===== src/rtl/cordic_vec_sched.sv =====
// cordic_vec_sched: round-robin issue scheduler, stage-enable token pipe and tagged result strobe for a shared CORDIC vectoring engine
module cordic_vec_sched #(
  parameter int NUM_REQ       = 4,
  parameter int CORDIC_STAGES = 16,
  parameter int ID_WIDTH      = $clog2(NUM_REQ)
) (
  input  logic                     clk,
  input  logic                     nreset,
  input  logic [NUM_REQ-1:0]       req_in,
  input  logic [2*NUM_REQ-1:0]     quad_in,
  input  logic                     hold_in,
  output logic [NUM_REQ-1:0]       gnt_out,
  output logic                     issue_vld_out,
  output logic [1:0]               quad_out,
  output logic [ID_WIDTH-1:0]      issue_id_out,
  output logic [CORDIC_STAGES-1:0] enable_out,
  output logic [NUM_REQ-1:0]       busy_out,
  output logic                     res_vld_out,
  output logic [ID_WIDTH-1:0]      res_id_out,
  output logic [NUM_REQ-1:0]       done_out,
  output logic                     idle_out
);
  logic [ID_WIDTH-1:0] rr_ptr, win;
  logic found, go;
  int j;
  logic [NUM_REQ-1:0] elig, set_m, clr_m;
  logic [CORDIC_STAGES:0] tok;
  logic [CORDIC_STAGES:0][ID_WIDTH-1:0] ids;
  assign elig = req_in & ~busy_out;
  // scan from the farthest offset down so the nearest eligible index at/after rr_ptr wins
  always_comb begin
    win = '0;
    found = 1'b0;
    j = 0;
    for (int i = NUM_REQ-1; i >= 0; i--) begin
      j = int'(rr_ptr) + i;
      j = j >= NUM_REQ ? j - NUM_REQ : j;
      if (elig[j]) begin
        win = ID_WIDTH'(j);
        found = 1'b1;
      end
    end
  end
  assign go    = found & ~hold_in;
  assign set_m = go ? NUM_REQ'(1) << win : '0;
  // the token leaving the last stage retires its owner on the same edge res_vld_out rises
  assign clr_m = tok[CORDIC_STAGES-1] ? NUM_REQ'(1) << ids[CORDIC_STAGES-1] : '0;
  assign enable_out  = tok[CORDIC_STAGES-1:0];
  assign res_vld_out = tok[CORDIC_STAGES];
  assign res_id_out  = ids[CORDIC_STAGES];
  assign idle_out    = ~|tok & ~issue_vld_out & ~|busy_out;
  always_ff @(posedge clk or negedge nreset) begin
    if (!nreset) begin
      gnt_out       <= '0;
      issue_vld_out <= 1'b0;
      quad_out      <= '0;
      issue_id_out  <= '0;
      rr_ptr        <= '0;
      busy_out      <= '0;
      tok           <= '0;
      ids           <= '0;
      done_out      <= '0;
    end else begin
      gnt_out       <= set_m;
      issue_vld_out <= go;
      if (go) begin
        quad_out     <= quad_in[2*win +: 2];
        issue_id_out <= win;
        rr_ptr       <= win == ID_WIDTH'(NUM_REQ-1) ? '0 : win + 1'b1;
      end
      busy_out <= (busy_out | set_m) & ~clr_m;
      tok      <= {tok[CORDIC_STAGES-1:0], issue_vld_out};
      ids      <= {ids[CORDIC_STAGES-1:0], issue_id_out};
      done_out <= clr_m;
    end
  end
endmodule


===== config.mk =====
export PLATFORM = asap7
export DESIGN_NAME = cordic_vec_sched
export DESIGN_NICKNAME = d
export VERILOG_FILES = /design/src/rtl/cordic_vec_sched.sv
export SDC_FILE = /design/constraint.sdc
export NUM_CORES = 1
export LEC_CHECK = 0
export ABC_AREA = 1
export ABC_CLOCK_PERIOD_IN_PS = 630
export BUFFER_PORTS_ARGS = -buffer_cell BUFx2_ASAP7_75t_R
export CAP_MARGIN = 0
export CELL_PAD_IN_SITES_DETAIL_PLACEMENT = 1
export CELL_PAD_IN_SITES_GLOBAL_PLACEMENT = 2
export CORE_ASPECT_RATIO = 2
export CORE_MARGIN = 1
export CORE_UTILIZATION = 38
export CORNER = TC
export DETAILED_ROUTE_END_ITERATION = 8
export PLACE_DENSITY = 0.79
export RECOVER_POWER = 25
export SKIP_CTS_REPAIR_TIMING = 1
export SLEW_MARGIN = 20
export SYNTH_ARGS = -nofsm -noshare
export SYNTH_HDL_FRONTEND = slang
export SYNTH_SLANG_ARGS = --single-unit

===== constraint.sdc =====
# times in ps, capacitances in fF
create_clock -name clk -period 630 [get_ports clk]
set_input_delay 31.5 -clock clk [delete_from_list [all_inputs] [get_ports clk]]
set_output_delay 31.5 -clock clk [all_outputs]
set_load 0.5 [all_outputs]

==> results of run 1 <==
-- power by group through the flow --
stage	Clock (mW)	Combinational (mW)	Sequential [mW]
2_1_floorplan	0	0.00381	0.0760
3_3_place_gp	0	0.00827	0.0760
3_5_place_dp	0	0.00831	0.0760
4_1_cts	0.0928	0.00831	0.0735
5_1_grt	0.0966	0.00925	0.0735
6_report	0.0915	0.00845	0.0735
-- synth_stat cells --
cell         count  area (um2)
OR2x2            2      0.1750
XOR2x2           1      0.1604
AND4x1           5      0.5103
NAND3x1          5      0.8019
BUFx2            2      0.1458
AOI21x1         29       3.383
OAI21x1         13       1.516
AND3x1           6      0.5249
TIEHIx1          1     0.04374
INVx1           87       3.805
BUFx12f          1      0.2624
AO21x1           4      0.3499
BUFx6f           2      0.2916
XNOR2x1          1      0.1750
INVx2            5      0.2916
AND2x4           1      0.1458
NOR3x1           1      0.1604
NAND2x1         13       1.137
NAND2x2          3      0.4374
AND2x2           1     0.08748
DFFASRHQNx1     70       26.54
NOR2x1           9      0.7873
NOR2x2           1      0.1458
OR3x1            1     0.08748
AND5x1           1      0.1166
-- final timing paths --
check	endpoint
max in group asynchronous	gnt_out[2]$_DFF_PN0_
max reg2reg	quad_out[1]$_DFFE_PN0P_
min	quad_out[0]$_DFFE_PN0P_
max	quad_out[1]$_DFFE_PN0P_
min reg2reg	ids[12]$_DFF_PN0_
min in group asynchronous	tok[12]$_DFF_PN0_
-- flip-flops by register name (all words and copies together), names as in the netlist --
signal         flops
busy_out           4
done_out           4
gnt_out            4
ids               32
issue_id_out       2
issue_vld_out      1
quad_out           2
res_id_out         2
rr_ptr             2
tok               17
-- critical path, cell delays in order (launching register included) --
cell and delay, ps:
DFFASRHQNx1 130, INVx2 42, AOI21x1 40, NOR2x1 23, AOI21x1 19, OAI21x1 16, NAND2x1 30, INVx1 39
AOI21x1 23, NAND2x1 13, AOI21x1 12
-- cells by family after synthesis --
logic type                after synthesis  share of synthesized area (%)
AOI/OAI and AO/OA                      46                          12.47
other                                   1                         0.1040
xor gates and xnor gates                2                         0.7970
DFF                                    70                          63.06
buffers and inverters                  97                          11.40
and+or+nand+nor                        49                          12.16
-- metal layers --
metal / GRT usage (%) / up-vias / wire, um
M1: - / 957 / -
M2: 10.87 / 1364 / 229
M3: 14.52 / 104 / 426
M4: 1.917 / 33 / 50
M5: 3.010 / 0 / 32
M6: 0 / 0 / 0
M7: 0 / - / 0
-- final cells by class --
class                           count  area share (%)
Clock inverter                      5          0.9318
Clock buffer                       11           2.439
Sequential cell                    70           49.88
Timing Repair Buffer               53           7.262
Multi-Input combinational cell     97           20.12
Tap cell                          108           5.919
Inverter                           92           7.701
Tie cell                           70           5.755
==> flow_summary.ini, run 1 <==
[outcome]
outcome = complete, no violations

[place]
place_congestion = 0.5163
dp_hpwl_um = 607.7
place_area_um2 = 51.35
place_inst = 489
post-place-ws_ps = 215.4
io_buffers = 51

[clock_network]
clock_sinks = 70
root_buffer = BUFx4
clock_latency_ps = 63
h-tree-depth = 3
tritoncts = done
cts_max_path_buffers = 2
numCtsBuffers = 9
clk_pin_slew_ps = 26

[sta]
holdWs_ps = 2.990
tightestPinTransition_ps = 318.5
drv_slew = 0
setup_viol = 0
fin_tns_setup_ps = 0
slew_headroom_pct = 0.4776
fin_crit_ps = 410.2
setup_ws_ps = 219.8
rsz0062_at_grt = no
fmax_mhz = 2438
final_hold_viol_count = 0
finClkSkew_ps = 4.504
post-route-period-util_pct = 65.10

[grt]
grt_max_degree = 71
track_usage_pct = 6.266
grt_pass1_vias = 2541
grt.overflow.total = 0
grt_pass1_wl_um = 1222

[finish]
drive_gt1_share_pct = 20.85
post-route-cell-area_um2 = 53.20
final_cell_mix = INVx1, DFFASRHQNx1, TIEHIx1
n_antenna_cell = 0
nets = 408
layout_commonest_cell = INVx1
instances_no_fill = 506
multiInputGateArea_um2 = 10.70
area_delta_synth_final_pct = 26.44
fill_cells = 760
regArea_um2 = 26.54
post-route-util_pct = 49.32

[detailed_routing]
drt-total-wl_um = 738
wire_per_inst_um = 1.458
dr.pass1.iters = 3
drt_iter0_markers = 61
drc_errors = 0
ant_nets = 0
via_per_inst = 4.858
vias = 2458

[worst_setup_path]
start_kind = flip-flop
endpoint_kind = flip-flop
worstReg2RegStart = rr_ptr[0]$_DFFE_PN0P_
crit_required_ps = 674
crit_start = rr_ptr[0]$_DFFE_PN0P_
critical_path_class = flip-flop to flip-flop
reg2regPathDepth = 10
worstPathArrival_ps = 455
worstPathMaxFanout = 13
ff2ff_setup_slack_ps = 220

[pwr]
p_comb_share_pct = 4.9
power_leakage_nw = 35.79
seq_power_share_pct = 42.4
switching_share_pct = 32.47
switching_power_mw = 0.05633
internal_power_mw = 0.1171
p_clk_share_pct = 52.8
power_density_nw_per_um2 = 3261
ir_worst_vdd_mv = 1.005
finalPower_mw = 0.1735

[floorplan]
initial_core_util_pct = 39.01
die_area_um2 = 159.3
ios = 52
die_x_um = 9.440
row_count = 54
die_y_um = 16.88
coreArea_um2 = 107.9

[yosys]
syn_avg_cell_area_um2 = 0.1588
syn_area_um2 = 42.08
synth_cells = 265
ys_seq_area_share_pct = 63.06
synth_cell_types = 25
ys_ff_latch = 70
yosys_warnings = 1

[hold_path]
whs_path_depth = 5
min_path_type = input pin to flip-flop
hp-start = quad_in[4]

[flow_run]
cap_violations = 0
No activity file was read; power rests on OpenSTA's default activity.
==> run 2: changes to the inputs <==
--- a/config.mk
+++ b/config.mk
@@ -5,8 +5,8 @@
 export SDC_FILE = /design/constraint.sdc
 export NUM_CORES = 1
 export LEC_CHECK = 0
-export ABC_AREA = 1
-export ABC_CLOCK_PERIOD_IN_PS = 630
+export ABC_AREA = 0
+export ABC_CLOCK_PERIOD_IN_PS = 410
 export BUFFER_PORTS_ARGS = -buffer_cell BUFx2_ASAP7_75t_R
 export CAP_MARGIN = 0
 export CELL_PAD_IN_SITES_DETAIL_PLACEMENT = 1
==> constraint.sdc (replaced) <==
# times in ps, capacitances in fF
create_clock -name clk -period 410 [get_ports clk]
set_input_delay 20.5 -clock clk [delete_from_list [all_inputs] [get_ports clk]]
set_output_delay 20.5 -clock clk [all_outputs]
set_load 0.5 [all_outputs]
==> run 2 against run 1 <==
Effect of this change: final cell count decreased by 4.2%; worst setup slack got worse by 150 ps; largest power group is now registers; count of clock-buffer cells in the layout increased by 2; synthesized area decreased by 4.4%; fmax increased by 22%; first-iteration DRC count decreased by 23%.
==> flow_summary.ini, run 2 <==
[yosys]
synth_cell_types = 31
synth_common_cells = INVx1, DFFASRHQNx1, AND3x1
synth_most_common_cell = INVx1
syn_avg_cell_area_um2 = 0.1635
ys_seq_area_share_pct = 65.99
syn_area_um2 = 40.21
synth_ff_type = DFFASRHQNx1
yosys_warnings = 1
synth_async_sr_flop_share_pct = 100.0
synth_largest_area_cell = DFFASRHQNx1
synth_cells = 246
ys_ff_latch = 70
synth_area_leaders = DFFASRHQNx1, INVx1, OA21x2
synth_top_area_share_pct = 65.99

[sta]
rsz0062_at_grt = no
tightestPinTransition_ps = 206.4
fin_crit_ps = 335.9
fin_tns_setup_ps = 0
setup_ws_ps = 74.08
post-route-period-util_pct = 81.93
finClkSkew_ps = 3.874
final_hold_viol_count = 0
drv_slew = 0
fmax_mhz = 2977
holdWs_ps = 4.286
setup_viol = 0
slew_headroom_pct = 35.49

[grt]
track_usage_pct = 6.204
grt_pass1_wl_um = 1208
grt_pass1_vias = 2578
grt.overflow.total = 0
grt_max_degree = 47

[detailed_routing]
drt-total-wl_um = 734
via_per_inst = 5.115
wire_per_inst_um = 1.513
dr.pass1.iters = 4
drc_errors = 0
wl_m4_um = 42
wl_m3_um = 402
m2_length_um = 254
drt_iter0_markers = 47
vias = 2481
ant_nets = 0

[worst_setup_path]
max_stage_delay_ps = 103
critical_path_class = flip-flop to flip-flop
crit_required_ps = 455
reg2regPathDepth = 7
r2r-end = quad_out[0]$_DFFE_PN0P_
slowest_stage = DFFASRHQNx1
worstPathMaxFanout = 10
worstPathArrival_ps = 381
worst-path-stages = 7
endpoint = quad_out[0]$_DFFE_PN0P_
crit_start = rr_ptr[0]$_DFFE_PN0P_
cp_cell_sequence = BUFx3, OA21x2, OA31x2, OR3x1, OA211x2, AOI21x1, AO221x1
worstReg2RegStart = rr_ptr[0]$_DFFE_PN0P_
start_kind = flip-flop
endpoint_kind = flip-flop
cp_top_family = compound AO/OA/AOI/OAI gates
ff2ff_setup_slack_ps = 74
path_buf_inv = 1

[pwr]
internal_power_mw = 0.4621
p_clk_share_pct = 20.9
finalPower_mw = 0.7002
seq_power_share_pct = 47.0
power_leakage_nw = 28.59
p_comb_share_pct = 32.1
switching_share_pct = 34.00
ir_worst_vdd_mv = 2.996
switching_power_mw = 0.2381
power_density_nw_per_um2 = 13630

[finish]
n_antenna_cell = 0
drive_gt1_share_pct = 26.39
reg.largest.list = ids: 32 flops, tok: 17 flops
largest_register_ffs = 32
final_cell_mix = INVx1, DFFASRHQNx1, TIEHIx1
nets = 389
top_register = ids
layout_commonest_cell = INVx1
post-route-util_pct = 49.62
fill_cells = 730
area_delta_synth_final_pct = 27.77

[floorplan]
die_y_um = 16.55
initial_core_util_pct = 38.83
die_x_um = 9.273
die_area_um2 = 153.4
coreArea_um2 = 103.5
row_count = 53
ios = 52

[place]
dp_hpwl_um = 577.8
io_buffers = 51
post-place-ws_ps = 76.76
place_congestion = 0.5341

[clock_network]
root_buffer = BUFx4
clk_pin_slew_ps = 23
clock_latency_ps = 62
numCtsBuffers = 9
h-tree-depth = 3
tritoncts = done
cts_max_path_buffers = 2
clock_sinks = 70

[hold_path]
min_path_type = input pin to asynchronous set/reset pin

[flow_run]
cap_violations = 0

[outcome]
outcome = complete, no violations
## run 2: cell count changes after synthesis, sizes merged, moves of 4 or more
cell	previous run	this run
NAND3	5	1
AOI21	29	6
AND3	6	11
OA21	0	10
OAI21	13	1
NAND2	16	6
OA211	0	4
OR4	0	4
OR3	1	9
INV	92	80
AND2	2	9
NOR2	10	4
## run 2: cells by family after synthesis
group           Yosys count  share of synthesized area (%)
compound gates           36                          10.48
flops                    70                          65.99
simple gates             52                          12.47
other cells               1                         0.1088
buf+inv                  87                          10.95
## run 2: routing by layer
layer / GRT usage, % / up-vias / share of wire, %
M7: 0 / - / 0
M6: 0 / 0 / 0
M5: 3.178 / 0 / 4.8
M4: 2.087 / 35 / 5.7
M3: 13.52 / 104 / 55
M2: 11.45 / 1409 / 35
M1: - / 933 / -
## run 2: cell type report
class	count	area, um2	area share (%)
sequential	70	26.54	51.65
multi-input combinational	88	9.229	17.96
timing repair buffer	55	4.053	7.889
inverter	80	3.543	6.896
tap	106	3.091	6.016
tie	70	3.062	5.959
clock buffer	13	1.575	3.065
clock inverter	3	0.2916	0.5675
## run 2: worst reg2reg max path, stage by stage (launching register included)
cell and delay (ps):
DFFASRHQNx1 103, BUFx3 46, OA21x2 26, OA31x2 35, OR3x1 31, OA211x2 37
AOI21x1 15, AO221x1 25
## run 2: power groups by stage
stage / combinational [mW] / sequential [mW] / clock (mW)
final: 0.225 / 0.329 / 0.147
after global routing: 0.240 / 0.334 / 0.155
after CTS: 0.228 / 0.330 / 0.148
after detailed placement: 0.226 / 0.335 / 0
after global placement: 0.225 / 0.335 / 0
after floorplan: 0.183 / 0.318 / 0
## run 2: how the worst min path moves through the flow
stage | from | cells past startpoint | slack, ps | endpoint
final | nreset | 2 | 4 | done_out[0]$_DFF_PN0_
after global routing | quad_in[3] | 4 | 4 | quad_out[1]$_DFFE_PN0P_
after CTS | nreset | 1 | -6 | done_out[0]$_DFF_PN0_
after detailed placement | ids[18]$_DFF_PN0_ | 1 | 48 | ids[20]$_DFF_PN0_
after global placement | ids[10]$_DFF_PN0_ | 1 | 47 | ids[12]$_DFF_PN0_
after floorplan | nreset | 0 | -0.7 | busy_out[0]$_DFF_PN0_
## run 2: through the flow
step	cell area, um2	cells
2_1_floorplan	43.23	315
3_3_place_gp	49.44	468
3_5_place_dp	49.44	468
4_1_cts	51.31	484
5_1_grt	51.38	485
6_report	51.38	485
==> run 3: changes to the inputs <==
--- a/config.mk
+++ b/config.mk
@@ -6,7 +6,7 @@
 export NUM_CORES = 1
 export LEC_CHECK = 0
 export ABC_AREA = 0
-export ABC_CLOCK_PERIOD_IN_PS = 410
+export ABC_CLOCK_PERIOD_IN_PS = 326
 export BUFFER_PORTS_ARGS = -buffer_cell BUFx2_ASAP7_75t_R
 export CAP_MARGIN = 0
 export CELL_PAD_IN_SITES_DETAIL_PLACEMENT = 1
==> constraint.sdc (replaced) <==
# times in ps, capacitances in fF
create_clock -name clk -period 326 [get_ports clk]
set_input_delay 16.3 -clock clk [delete_from_list [all_inputs] [get_ports clk]]
set_output_delay 16.3 -clock clk [all_outputs]
set_load 0.5 [all_outputs]
==> run 3 against run 2 <==
Effect of this change: the flow now finishes with violations (negative hold slack); final area rose by 2.0%; sequential power is 22% higher; worst setup slack worse by 64 ps; flip-flop and latch count is the same; global-route usage is 0.18 points higher; clock skew is 0.11 ps higher; non-clock buffer count grew 9; total power rose by 26%; critical endpoint is now idle_out; largest cell class unchanged; largest power group unchanged.
==> flow_summary.ini, run 3 (synthesized netlist as in run 2, its figures left out) <==
[place]
place_congestion = 0.5342
dp_hpwl_um = 589.7
io_buffers = 51
place_area_um2 = 49.91

[sta]
fin_crit_ps = 315.8
final_hold_viol_count = 1
holdWs_ps = -0.1867
fmax_mhz = 3166
setup_viol = 0
slew_headroom_pct = 0.7700
finClkSkew_ps = 3.979
fin_tns_setup_ps = 0
drv_slew = 0
post-route-period-util_pct = 96.87
tightestPinTransition_ps = 317.5

[worst_setup_path]
reg2regPathDepth = 7
worstPathMaxFanout = 3
start_kind = flip-flop
crit_required_ps = 310
ff2ff_setup_slack_ps = 24
endpoint_kind = primary output
worstReg2RegStart = busy_out[1]$_DFF_PN0_
crit_start = busy_out[3]$_DFF_PN0_
critical_path_class = flip-flop to primary output
endpoint = idle_out
r2r-end = quad_out[0]$_DFFE_PN0P_
worstPathArrival_ps = 300

[floorplan]
die_y_um = 16.55
die_area_um2 = 153.4
ios = 52
row_count = 53
die_x_um = 9.273
coreArea_um2 = 103.5
initial_core_util_pct = 38.83

[finish]
post-route-util_pct = 50.59
n_antenna_cell = 0
nets = 398
regArea_um2 = 26.54
layout_commonest_cell = INVx1
final_cell_mix = INVx1, DFFASRHQNx1, TIEHIx1
largest_register_ffs = 32
multiInputGateArea_um2 = 9.229
reg.largest.list = ids: 32 flops, tok: 17 flops
fill_cells = 726
drive_gt1_share_pct = 28.09
post-route-cell-area_um2 = 52.39
area_delta_synth_final_pct = 30.27
top_register = ids

[detailed_routing]
vias = 2534
via_per_inst = 5.130
wire_per_inst_um = 1.547
drt_iter0_markers = 54
ant_nets = 0
drt-total-wl_um = 764
dr.pass1.iters = 3
drc_errors = 0

[grt]
grt_pass1_vias = 2606
grt.overflow.total = 0
track_usage_pct = 6.386
grt_pass1_wl_um = 1248
grt_max_degree = 71

[pwr]
power_leakage_nw = 29.28
power_density_nw_per_um2 = 16860
ir_worst_vdd_mv = 2.631

[clock_network]
cts_max_path_buffers = 2
clk_pin_slew_ps = 25
clock_sinks = 70
tritoncts = done
numCtsBuffers = 9
h-tree-depth = 3
clock_latency_ps = 63
root_buffer = BUFx4

[hold_path]
hp-start = quad_in[3]
min_path_type = input pin to flip-flop

[outcome]
violations = negative hold slack
outcome = complete, but fails checks

[flow_run]
cap_violations = 0
==> run 3: changes by cell type in the layout (fill, tap and decap cells not counted), sizes merged <==
cell / change
BUF: +5
CKINVDC: +2
INV: +2
==> run 3: how the worst min path moves through the flow <==
stage | cells after the start | endpoint | slack (ps)
2_1_floorplan | 0 | busy_out[0]$_DFF_PN0_ | -5
3_3_place_gp | 1 | ids[24]$_DFF_PN0_ | 48
3_5_place_dp | 1 | ids[30]$_DFF_PN0_ | 47
4_1_cts | 2 | done_out[1]$_DFF_PN0_ | -23
5_1_grt | 4 | quad_out[1]$_DFFE_PN0P_ | 0.5
6_report | 4 | quad_out[1]$_DFFE_PN0P_ | -0.2
==> run 3: critical path, stage by stage (launching register included) <==
cell and delay, ps:
DFFASRHQNx1 64, BUFx3 25, AND4x1 31, AND5x1 41
AND3x1 26, AND4x1 31, BUFx2 18
==> run 3: through the flow <==
| step | setup slack (ps) | instances | power (mW) |
|---|---|---|---|
| floorplan | 38.44 | 315 | 0.6294 |
| global placement | 27.27 | 472 | 0.7148 |
| detailed placement | 25.30 | 472 | 0.7181 |
| CTS | -5.787 | 488 | 0.8801 |
| global route | -0.8477 | 494 | 0.9205 |
| finish | 10.19 | 494 | 0.8830 |
==> run 3: layout make-up <==
| class | count | area share [%] |
|---|---|---|
| inverter | 80 | 6.763 |
| timing repair buffer | 64 | 9.379 |
| sequential | 70 | 50.65 |
| tie | 70 | 5.845 |
| multi-input combinational | 88 | 17.62 |
| clock inverter | 7 | 2.087 |
| tap | 106 | 5.900 |
| clock buffer | 9 | 1.753 |
==> run 3: per-layer routing <==
metal | GRT usage [%] | up-vias | routed length, um
M7 | 0 | - | 0
M6 | 0 | 0 | 0
M5 | 2.278 | 0 | 27
M4 | 2.034 | 28 | 42
M3 | 14.49 | 109 | 434
M2 | 12.08 | 1446 | 259
M1 | - | 951 | -
==> run 3: power breakdown <==
group	internal (mW)	switching (mW)	total (mW)
clock network	0.0624	0.101	0.163
registers	0.352	0.0487	0.401
logic	0.152	0.167	0.319
total	0.567	0.316	0.883
